==> src/rtl/add_seq_pkg.sv <==
// Shared types for the digit-serial adder/subtractor.
//   op_e    : operation encoding carried on the request bus
//   state_e : control FSM states of add_sub_seq
package add_seq_pkg;

  typedef enum logic [1:0] {
    OP_ADD  = 2'b00,
    OP_SUB  = 2'b01,
    OP_MADD = 2'b10,
    OP_MSUB = 2'b11
  } op_e;

  typedef enum logic [1:0] {
    IDLE  = 2'b00,
    PASS1 = 2'b01,
    PASS2 = 2'b10,
    DONE  = 2'b11
  } state_e;

  // First pass computes a + ~b + 1 for both subtract flavours.
  function automatic logic is_sub_op(op_e op);
    return (op == OP_SUB) || (op == OP_MSUB);
  endfunction

endpackage

==> src/rtl/add_sub_seq_if.sv <==
// Request/response bus of add_sub_seq.
//   in_valid/in_ready   : operand handshake (op, a, b, m)
//   out_valid/out_ready : result handshake (result, cout)
// master drives requests and accepts results; slave is the arithmetic block.
interface add_sub_seq_if #(
  parameter int unsigned N = 256
);
  logic              in_valid;
  logic              in_ready;
  add_seq_pkg::op_e  op;
  logic [N-1:0]      a;
  logic [N-1:0]      b;
  logic [N-1:0]      m;
  logic              out_valid;
  logic              out_ready;
  logic [N-1:0]      result;
  logic              cout;

  modport master (
    output in_valid, op, a, b, m, out_ready,
    input  in_ready, out_valid, result, cout
  );

  modport slave (
    input  in_valid, op, a, b, m, out_ready,
    output in_ready, out_valid, result, cout
  );
endinterface

==> src/rtl/digit_adder.sv <==
// Combinational W-bit adder: {cout_o, sum_o} = a_i + b_i + cin_i.
//   a_i, b_i : W-bit addends
//   cin_i    : carry in
//   sum_o    : W-bit sum
//   cout_o   : carry out
module digit_adder #(
  parameter int unsigned W = 64
) (
  input  logic [W-1:0] a_i,
  input  logic [W-1:0] b_i,
  input  logic         cin_i,
  output logic [W-1:0] sum_o,
  output logic         cout_o
);
  assign {cout_o, sum_o} = {1'b0, a_i} + {1'b0, b_i} + {{W{1'b0}}, cin_i};
endmodule

==> src/rtl/add_sub_seq.sv <==
// Digit-serial N-bit adder/subtractor with optional modular correction.
// One W-bit carry chain processes the operands LSB digit first; modular ops
// take a second pass over the first-pass sum to apply the correction.
//   clk, rst : clock and asynchronous active-high reset
//   bus      : request (in_valid/in_ready, op, a, b, m) and
//              response (out_valid/out_ready, result, cout)
module add_sub_seq
  import add_seq_pkg::*;
#(
  parameter int unsigned N = 256,
  parameter int unsigned W = 64
) (
  input logic          clk,
  input logic          rst,
  add_sub_seq_if.slave bus
);

  localparam int unsigned D    = N / W;
  localparam int unsigned CntW = (D > 1) ? $clog2(D) : 1;

  state_e         state_q, state_d;
  op_e            op_q, op_d;
  logic [N-1:0]   a_q, a_d, b_q, b_d, m_q, m_d;
  logic [N-1:0]   s_q, s_d, t_q, t_d;
  logic [N-1:0]   result_q, result_d;
  logic [CntW-1:0] cnt_q, cnt_d;
  logic           carry_q, carry_d;
  logic           c1_q, c1_d;
  logic           cout_q, cout_d;

  logic [W-1:0]   dig_a, dig_b, dig_sum;
  logic           dig_cin, dig_cout;
  logic           first_dig, last_dig, corr;
  logic [N-1:0]   dig_top, s_in, s_rot, t_in;

  assign first_dig = (cnt_q == '0);
  assign last_dig  = (cnt_q == CntW'(D - 1));

  // Operand muxes in front of the single shared carry chain.
  always_comb begin
    if (state_q == PASS2) begin
      dig_a   = s_q[W-1:0];
      dig_b   = (op_q == OP_MADD) ? ~m_q[W-1:0] : m_q[W-1:0];
      dig_cin = first_dig ? (op_q == OP_MADD) : carry_q;
    end else begin
      dig_a   = a_q[W-1:0];
      dig_b   = is_sub_op(op_q) ? ~b_q[W-1:0] : b_q[W-1:0];
      dig_cin = first_dig ? is_sub_op(op_q) : carry_q;
    end
  end

  digit_adder #(
    .W (W)
  ) u_digit_adder (
    .a_i    (dig_a),
    .b_i    (dig_b),
    .cin_i  (dig_cin),
    .sum_o  (dig_sum),
    .cout_o (dig_cout)
  );

  // New digit enters at the top; after D shifts the register is LSB-aligned.
  // Shifting by W == N yields zero, so D = 1 needs no special case.
  assign dig_top = N'(dig_sum) << (N - W);
  assign s_in    = (s_q >> W) | dig_top;
  assign t_in    = (t_q >> W) | dig_top;
  // s is rotated during PASS2 so it is intact again for the modadd select.
  assign s_rot   = (s_q >> W) | (N'(s_q[W-1:0]) << (N - W));

  always_comb begin
    state_d  = state_q;
    op_d     = op_q;
    a_d      = a_q;
    b_d      = b_q;
    m_d      = m_q;
    s_d      = s_q;
    t_d      = t_q;
    cnt_d    = cnt_q;
    carry_d  = carry_q;
    c1_d     = c1_q;
    result_d = result_q;
    cout_d   = cout_q;
    corr     = 1'b0;

    unique case (state_q)
      IDLE: begin
        if (bus.in_valid) begin
          op_d    = bus.op;
          a_d     = bus.a;
          b_d     = bus.b;
          m_d     = bus.m;
          cnt_d   = '0;
          carry_d = 1'b0;
          state_d = PASS1;
        end
      end

      PASS1: begin
        a_d     = a_q >> W;
        b_d     = b_q >> W;
        s_d     = s_in;
        carry_d = dig_cout;
        cnt_d   = cnt_q + 1'b1;
        if (last_dig) begin
          cnt_d   = '0;
          carry_d = 1'b0;
          c1_d    = dig_cout;
          unique case (op_q)
            OP_ADD, OP_SUB: begin
              result_d = s_in;
              cout_d   = dig_cout;
              state_d  = DONE;
            end
            OP_MADD: state_d = PASS2;
            OP_MSUB: begin
              // Borrow means a < b: add m back in the second pass.
              if (!dig_cout) begin
                state_d = PASS2;
              end else begin
                result_d = s_in;
                cout_d   = 1'b0;
                state_d  = DONE;
              end
            end
            default: state_d = IDLE;
          endcase
        end
      end

      PASS2: begin
        s_d     = s_rot;
        m_d     = m_q >> W;
        t_d     = t_in;
        carry_d = dig_cout;
        cnt_d   = cnt_q + 1'b1;
        if (last_dig) begin
          cnt_d   = '0;
          carry_d = 1'b0;
          state_d = DONE;
          if (op_q == OP_MADD) begin
            // Subtract m when a + b overflowed N bits or landed at/above m.
            corr     = c1_q | dig_cout;
            result_d = corr ? t_in : s_rot;
            cout_d   = corr;
          end else begin
            result_d = t_in;
            cout_d   = 1'b1;
          end
        end
      end

      DONE: begin
        if (bus.out_ready) begin
          state_d = IDLE;
        end
      end

      default: state_d = IDLE;
    endcase
  end

  always_ff @(posedge clk or posedge rst) begin
    if (rst) begin
      state_q  <= IDLE;
      op_q     <= OP_ADD;
      a_q      <= '0;
      b_q      <= '0;
      m_q      <= '0;
      s_q      <= '0;
      t_q      <= '0;
      cnt_q    <= '0;
      carry_q  <= 1'b0;
      c1_q     <= 1'b0;
      result_q <= '0;
      cout_q   <= 1'b0;
    end else begin
      state_q  <= state_d;
      op_q     <= op_d;
      a_q      <= a_d;
      b_q      <= b_d;
      m_q      <= m_d;
      s_q      <= s_d;
      t_q      <= t_d;
      cnt_q    <= cnt_d;
      carry_q  <= carry_d;
      c1_q     <= c1_d;
      result_q <= result_d;
      cout_q   <= cout_d;
    end
  end

  assign bus.in_ready  = (state_q == IDLE);
  assign bus.out_valid = (state_q == DONE);
  assign bus.result    = result_q;
  assign bus.cout      = cout_q;

endmodule

==> src/flat_wrapper.sv <==
// flat-port wrapper written by rule: the top's interface ports become plain ports
module add_sub_seq_flat import add_seq_pkg::*;
#(
  parameter int unsigned N = 256,
  parameter int unsigned W = 64
)
  (clk, rst, bus_in_valid, bus_op, bus_a, bus_b, bus_m, bus_out_ready, bus_in_ready, bus_out_valid, bus_result, bus_cout);
  add_sub_seq_if #(.N(N)) bus_i ();
  input logic clk;
  input logic rst;
  input wire logic [$bits(bus_i.in_valid)-1:0] bus_in_valid;
  input wire logic [$bits(bus_i.op)-1:0] bus_op;
  input wire logic [$bits(bus_i.a)-1:0] bus_a;
  input wire logic [$bits(bus_i.b)-1:0] bus_b;
  input wire logic [$bits(bus_i.m)-1:0] bus_m;
  input wire logic [$bits(bus_i.out_ready)-1:0] bus_out_ready;
  output wire logic [$bits(bus_i.in_ready)-1:0] bus_in_ready;
  output wire logic [$bits(bus_i.out_valid)-1:0] bus_out_valid;
  output wire logic [$bits(bus_i.result)-1:0] bus_result;
  output wire logic [$bits(bus_i.cout)-1:0] bus_cout;
  assign bus_i.in_valid = bus_in_valid;
  assign bus_i.op = bus_op;
  assign bus_i.a = bus_a;
  assign bus_i.b = bus_b;
  assign bus_i.m = bus_m;
  assign bus_i.out_ready = bus_out_ready;
  assign bus_in_ready = bus_i.in_ready;
  assign bus_out_valid = bus_i.out_valid;
  assign bus_result = bus_i.result;
  assign bus_cout = bus_i.cout;
  add_sub_seq #(.N(N), .W(W)) u_core (.clk(clk), .rst(rst), .bus(bus_i));
endmodule
==> config.mk <==
export PLATFORM = asap7
export DESIGN_NAME = add_sub_seq_flat
export DESIGN_NICKNAME = d
export VERILOG_FILES = /design/src/rtl/add_seq_pkg.sv /design/src/rtl/add_sub_seq_if.sv /design/src/rtl/digit_adder.sv /design/src/rtl/add_sub_seq.sv /design/src/flat_wrapper.sv
export SDC_FILE = /design/constraint.sdc
export NUM_CORES = 2
export LEC_CHECK = 0
export ABC_AREA = 1
export BUFFER_PORTS_ARGS = -buffer_cell BUFx3_ASAP7_75t_R
export CORE_MARGIN = 1
export CORE_UTILIZATION = 49
export CORNER = TC
export CTS_CLUSTER_SIZE = 25
export DETAILED_ROUTE_END_ITERATION = 16
export PLACE_DENSITY = 0.79
export SLEW_MARGIN = 20
export SYNTH_ARGS = -nofsm -noshare
export SYNTH_HDL_FRONTEND = slang
export SYNTH_SLANG_ARGS = --single-unit
==> constraint.sdc <==
# times in ps, capacitances in fF
create_clock -name clk -period 5370 [get_ports clk]
set_clock_uncertainty 15 [all_clocks]
set_input_delay 805.5 -clock clk [delete_from_list [all_inputs] [get_ports clk]]
set_output_delay 805.5 -clock clk [all_outputs]
set_load 5 [all_outputs]
# [After elaboration in Yosys (flattened, before gate mapping)]
# Cells that the tools add are included.
[word_totals] reg_bits=1545 in_bits=774 out_inout_bits=259 word_cells=91
[op_classes] addsub=3 eq_ne=13 mux=40 bitwise=6 n_reduce_logical=17
[op_table] op="256-bit case mux with 2 select lines" n=6
[op_table] op="256-bit 2-to-1 mux" n=8
[op_table] op="192-bit by 256-bit bitwise OR with 256-bit output" n=3
[op_table] op="64-bit 2-to-1 mux" n=4
[op_table] op="64-bit NOT" n=2
[op_table] op="64-bit by 64-bit adder with 65-bit output" n=1
[op_table] op="65-bit by 1-bit adder with 65-bit output" n=1
[op_table] op="2-bit 2-to-1 mux" n=6
[op_table] op="2-bit == test (second input constant)" n=5
[op_table] op="1-bit 2-to-1 mux" n=10
[op_table] op="2-bit AND reduction" n=5
[op_table] op="2-bit case mux with 4 select lines" n=1
[op_table] op="2-bit nonzero test" n=4
[op_table] op="2-bit zero test" n=3
[op_table] op="3-bit by 2-bit inequality test with 1-bit output (second input constant)" n=2
[op_table] op="1-bit case mux with 2 select lines" n=3
[op_table] op="2-bit case mux with 3 select lines" n=1
[op_table] op="5-bit AND reduction" n=1
[op_table] op="2-bit by 1-bit == test with 1-bit output (second input constant)" n=2
[op_table] op="2-bit by 1-bit inequality test with 1-bit output (second input constant)" n=2
[op_table] op="2-bit inequality test (second input constant)" n=2
[op_table] op="2-bit case mux with 2 select lines" n=1
[op_table] op="4-bit AND reduction" n=1
[op_table] op="2-bit OR reduction" n=2
[op_table] op="3 further kinds" n=3

# [Logic depth before layout (Yosys ltp)]
[logic_depth] word_depth=11 mapped_depth=28 depth_no_buf=22

# [Cells and area by module]
# From an unflattened synthesis, not the netlist that was laid out.
[unflattened] hier_cells=8944 hier_area_um2=1260.412
[modules_own_cells] mod="add_sub_seq" n_inst=1 cells_per_inst=7901 area_per_inst_um2=1148.394 seq_area_each_um2=561.417
[modules_own_cells] mod="digit_adder" n_inst=1 cells_per_inst=1043 area_per_inst_um2=112.018 seq_area_each_um2=0.000

# [Worst setup path after synthesis]
# Ideal clock, no wire load.
[synth_timing] kind="input -> register" startpoint="in bus_in_valid" endpoint="reg u_core.a_q[100]" setup_time_ps=19.2 t_arrival_ps=1002.2 required_time_ps=5335.8 path_slack_ps=4333.6 path_stages=8 n_path_buf=3 path_cell_list="INVx1 -> AND3x1 -> NOR2x1 -> BUFx2 -> BUFx2 -> BUFx2 -> NOR2x1 -> AO21x1"
[synth_via] elab_chain_cells=2
[synth_lines] item="start: declaration" line_no="flat_wrapper.sv:11" text="input wire logic [$bits(bus_i.in_valid)-1:0] bus_in_valid;"
[synth_lines] item="2-bit inequality test (no source line)"
[synth_lines] item="2-bit AND reduction (no source line)"
[synth_lines] item="end signal: assignment" line_no="add_sub_seq.sv:166" text="a_q <= '0;"
[synth_lines] item="end signal: assignment" line_no="add_sub_seq.sv:179" text="a_q <= a_d;"
[synth_lines] item="end: declaration" line_no="add_sub_seq.sv:23" text="logic [N-1:0] a_q, a_d, b_q, b_d, m_q, m_d;"
# No other way between the ends.
# A chain may end at the register's enable or synchronous reset.

# [Worst setup path after layout]
[layout_timing] startpoint="reg u_core.state_q[0]" endpoint="reg u_core.result_q[250] (netlist: u_core.bus.result[250])"
[layout_via] elab_chain_cells=9 word_cells_on_any_way=23 cone_classes="2 x add/sub; 6 x eq/ne; 10 x mux; 3 x bitwise; 2 x reduce/logical"
[layout_lines] item="start: declaration" line_no="add_sub_seq.sv:21" text="state_e state_q, state_d;"
[layout_lines] item="start signal: assignment" line_no="add_sub_seq.sv:177" text="state_q <= state_d;"
[layout_lines] item="2-bit == test" line_no="add_sub_seq.sv:41, add_sub_seq.sv:85"
[layout_lines] item="64-bit 2-to-1 mux" line_no="add_sub_seq.sv:41" text="if (state_q == PASS2) begin"
[layout_lines] item="64-bit by 64-bit adder with 65-bit output" line_no="digit_adder.sv:15" text="assign {cout_o, sum_o} = {1'b0, a_i} + {1'b0, b_i} + {{W{1'b0}}, cin_i};"
[layout_lines] item="65-bit by 1-bit adder with 65-bit output" line_no="digit_adder.sv:15"
[layout_lines] item="192-bit by 256-bit bitwise OR with 256-bit output (tied with other cells)" line_no="add_sub_seq.sv:65" text="assign s_in = (s_q >> W) | dig_top;"
[layout_lines] item="256-bit 2-to-1 mux (on tied branches)" line_no="add_sub_seq.sv:117, add_sub_seq.sv:143"
[layout_lines] item="256-bit case mux with 2 select lines / 256-bit 2-to-1 mux (equally long branches)" line_no="add_sub_seq.sv:108, add_sub_seq.sv:140"
[layout_lines] item="256-bit 2-to-1 mux (on tied branches)" line_no="add_sub_seq.sv:104, add_sub_seq.sv:136"
[layout_lines] item="256-bit case mux with 2 select lines" line_no="add_sub_seq.sv:85" text="unique case (state_q)"
[layout_lines] item="end signal: assignment" line_no="add_sub_seq.sv:187" text="result_q <= result_d;"
[layout_lines] item="end: declaration" line_no="add_sub_seq.sv:25" text="logic [N-1:0] result_q, result_d;"
# Several ways; a longest one is shown, not always the timed one. The select of a mux whose other input is x is not followed.

==> results.toml <==
[synthesis]
synth-adder-area-share_pct = 0.0339
synth_seq_cells = 1481
synth-seq-area-share_pct = 46.6
netlist_area_um2 = 1210
synth_comb_area_leader = "compound AO/OA/AOI/OAI gates"
postSynthCellCount = 8806
synth_compound_area_share_pct = 23.9
yosysUniqueCellTypes = 37
yosys_warnings = 1
synthXorXnorAreaFrac_pct = 2.13
synth.avg_cell_area_um2 = 0.137
yosys.area_share.simple_pct = 19.6

[worst_setup_path]
critPathMaxFanout = 86
crit_arrival_ps = 1348
crit_type = "reg -> reg"
crit_required_ps = 5430
critPathLaunchType = "flop"
setup.worst_path.end_class = "flop"

[power_and_ir_drop]
p_per_area_nw_per_um2 = 1630
vdd_drop_max_v = 0.000789
p_leak_nw = 952

[cts]
cts_buffers = 84
cts.sinks = 1481
clk_pin_slew_ps = 18
cts_buffer_depth = 3
tritoncts = "done"
cts-resized-gates = 0
clock-root-buffer = "BUFx16f"
ctsHoldBuffers = 0
cts_setup_buffers = 0
cts_htree_levels = 3
clock_latency_ps = 108

[drt]
drt_first_iter_violations = 3087
wl_per_cell_um = 2.96
drt.antenna.violating_nets = 0
routed_wl_um = 33900
vias = 87500
viasPerCell = 7.64
drtPass1Iterations = 5
drc_errors = 0

[sta]
whs_ps = 42.1
tightestPinTransition_ps = 296
rsz0062_at_grt = "false"
slew_headroom_pct = 7.40
tns_ps = 0
min_period_over_period_pct = 24.0
hold_viol = 0
fmax_ghz = 0.776
finalSetupViolCount = 0
slew_violations = 0
timing.final.crit_period_ps = 1288

[cells_and_area]
final_cells = 11500
fillers = 11900
drive_gt1_share_pct = 20.2
seqCellArea_um2 = 561
area_growth_pct = 16.2
multi_input_area_um2 = 550
antenna_cells = 0
final_cell_area_um2 = 1400
fin_nets = 11700

[placement]
place_inst = 11300
dp_hpwl_um = 25600
numPortBuffers = 1032
place_area_um2 = 1340
routabilityCongestion = 0.636

[grt]
grt_overflow = 0
grt_max_degree = 197
grt_pass1_vias = 76800
grt_pass1_wl_um = 48200
grt_usage_pct = 14.8

[die]
fp.dieH_um = 51.6
ioPinCount = 1033
die_area_um2 = 2660
die_w_um = 51.6
rows = 183
start_util_pct = 49.2
fp.coreArea_um2 = 2450

[status]
outcome = "finished clean"

[job]
drv_cap = 0

[hold_path]
hp-class = "reg -> reg"
final cells by class:
class | instances | area share [%]
tie cells | 1481 | 4.63
multi-input cells | 5652 | 39.3
flip-flops and latches | 1481 | 40.1
clock buffers | 120 | 2.99
clock inverters | 36 | 0.439
well taps | 458 | 0.954
inverters | 1076 | 3.39
repair buffers | 1149 | 8.20
metrics by stage:
stage	total power, mW	utilization (%)	setup slack [ps]
after floorplan	1.75	-	379
after global placement	1.94	54.6	4037
after detailed placement	1.95	54.6	4031
after CTS	2.25	56.6	4092
after global routing	2.35	57.2	4063
final	2.28	57.2	4082
report_power, final:
part | leakage, nW | switching (mW) | internal, mW
clock | 72.7 | 0.126 | 0.178
combinational | 632 | 0.796 | 0.535
sequential | 247 | 0.112 | 0.529
total | 952 | 1.03 | 1.24
cells in the mapped netlist (all sizes together):
cell,number,area [um2]
OA21,310,31.6
AOI21,226,26.4
OAI21,615,71.7
INV,1076,47.2
FA,2,0.408
AO22,2,0.262
AND3,143,12.5
AO21,1340,117
XNOR2,35,5.61
AO32,194,22.6
DFFASRHQN,1481,561
NOR3,9,1.44
NAND3,25,4.01
OA211,79,9.21
BUF,596,46.4
NOR2,1328,116
OR3,30,2.62
OAI22,38,5.54
XOR2,125,20.1
AO221,24,3.50
NAND2,782,68.9
AND2,338,29.6
TIEHI,1,0.0437
OR2,7,0.612
cells by family after synthesis:
family / count (synthesis)
adder cells (fa/ha/maj): 2
buffers and inverters: 1672
other: 1
flip-flops: 1481
AO/OA/AOI/OAI: 2828
AND/OR/NAND/NOR: 2662
XOR/XNOR: 160
placed cells by master, fill, tap and decap left out, types with 106 or more instances in the layout:
master and n:
TIEHIx1 1481, AOI21x1 226, AND3x1 143, OA21x2 310
AND2x2 337, AO32x1 194, NOR2x1 1322, XOR2x2 122
INVx1 1065, OAI21x1 615, BUFx24 106, BUFx3 1073
NAND2x1 774, AO21x1 1340, DFFASRHQNx1 1481
registers in the layout, indices dropped and copies added (netlist names):
register / flops
u_core.cnt_q: 2
u_core.state_q: 2
u_core.bus.cout: 1
u_core.m_q: 256
u_core.b_q: 256
u_core.a_q: 256
u_core.bus.result: 256
u_core.t_q: 192
u_core.c1_q: 1
u_core.carry_q: 1
u_core.s_q: 256
u_core.op_q: 2
critical path, cell delays in order (launching register included):
cell and delay (ps):
DFFASRHQNx1 105, INVx4 90, NOR2x1 139, BUFx6f 61
BUFx6f 76, NAND2x1 59, OA21x2 37, XOR2x2 32
NOR2x1 23, NAND2x1 22, NOR2x1 25, NAND2x1 17
NOR2x1 18, INVx1 13, AOI21x1 14, OAI21x1 14
AOI21x1 28, BUFx6f 23, BUFx24 26, BUFx6f 82
BUFx3 108, NOR2x1 37, AOI21x1 19
per-layer routing:
| layer | wire [um] | up-vias | GRT usage, % |
|---|---|---|---|
| M1 | - | 31200 | - |
| M4 | 5150 | 983 | 5.70 |
| M6 | 20 | 4 | 0 |
| M7 | 7 | - | 0 |
| M3 | 15800 | 7186 | 28.3 |
| M2 | 10700 | 48200 | 33.7 |
| M5 | 2190 | 26 | 5.84 |
worst paths after layout:
check	startpoint	end	slack (ps)	cells after the start
max reg2reg	u_core.state_q[0]	u_core.bus.result[250]	4082	22
min reg2reg	u_core.bus.cout	u_core.bus.cout	42	1
min in group asynchronous	rst	u_core.bus.result[10]	704	2
min	u_core.bus.cout	u_core.bus.cout	42	1
max in group asynchronous	rst	u_core.a_q[221]	4111	7
max	u_core.state_q[0]	u_core.bus.result[250]	4082	22
No activity file was read; power rests on OpenSTA's default activity.
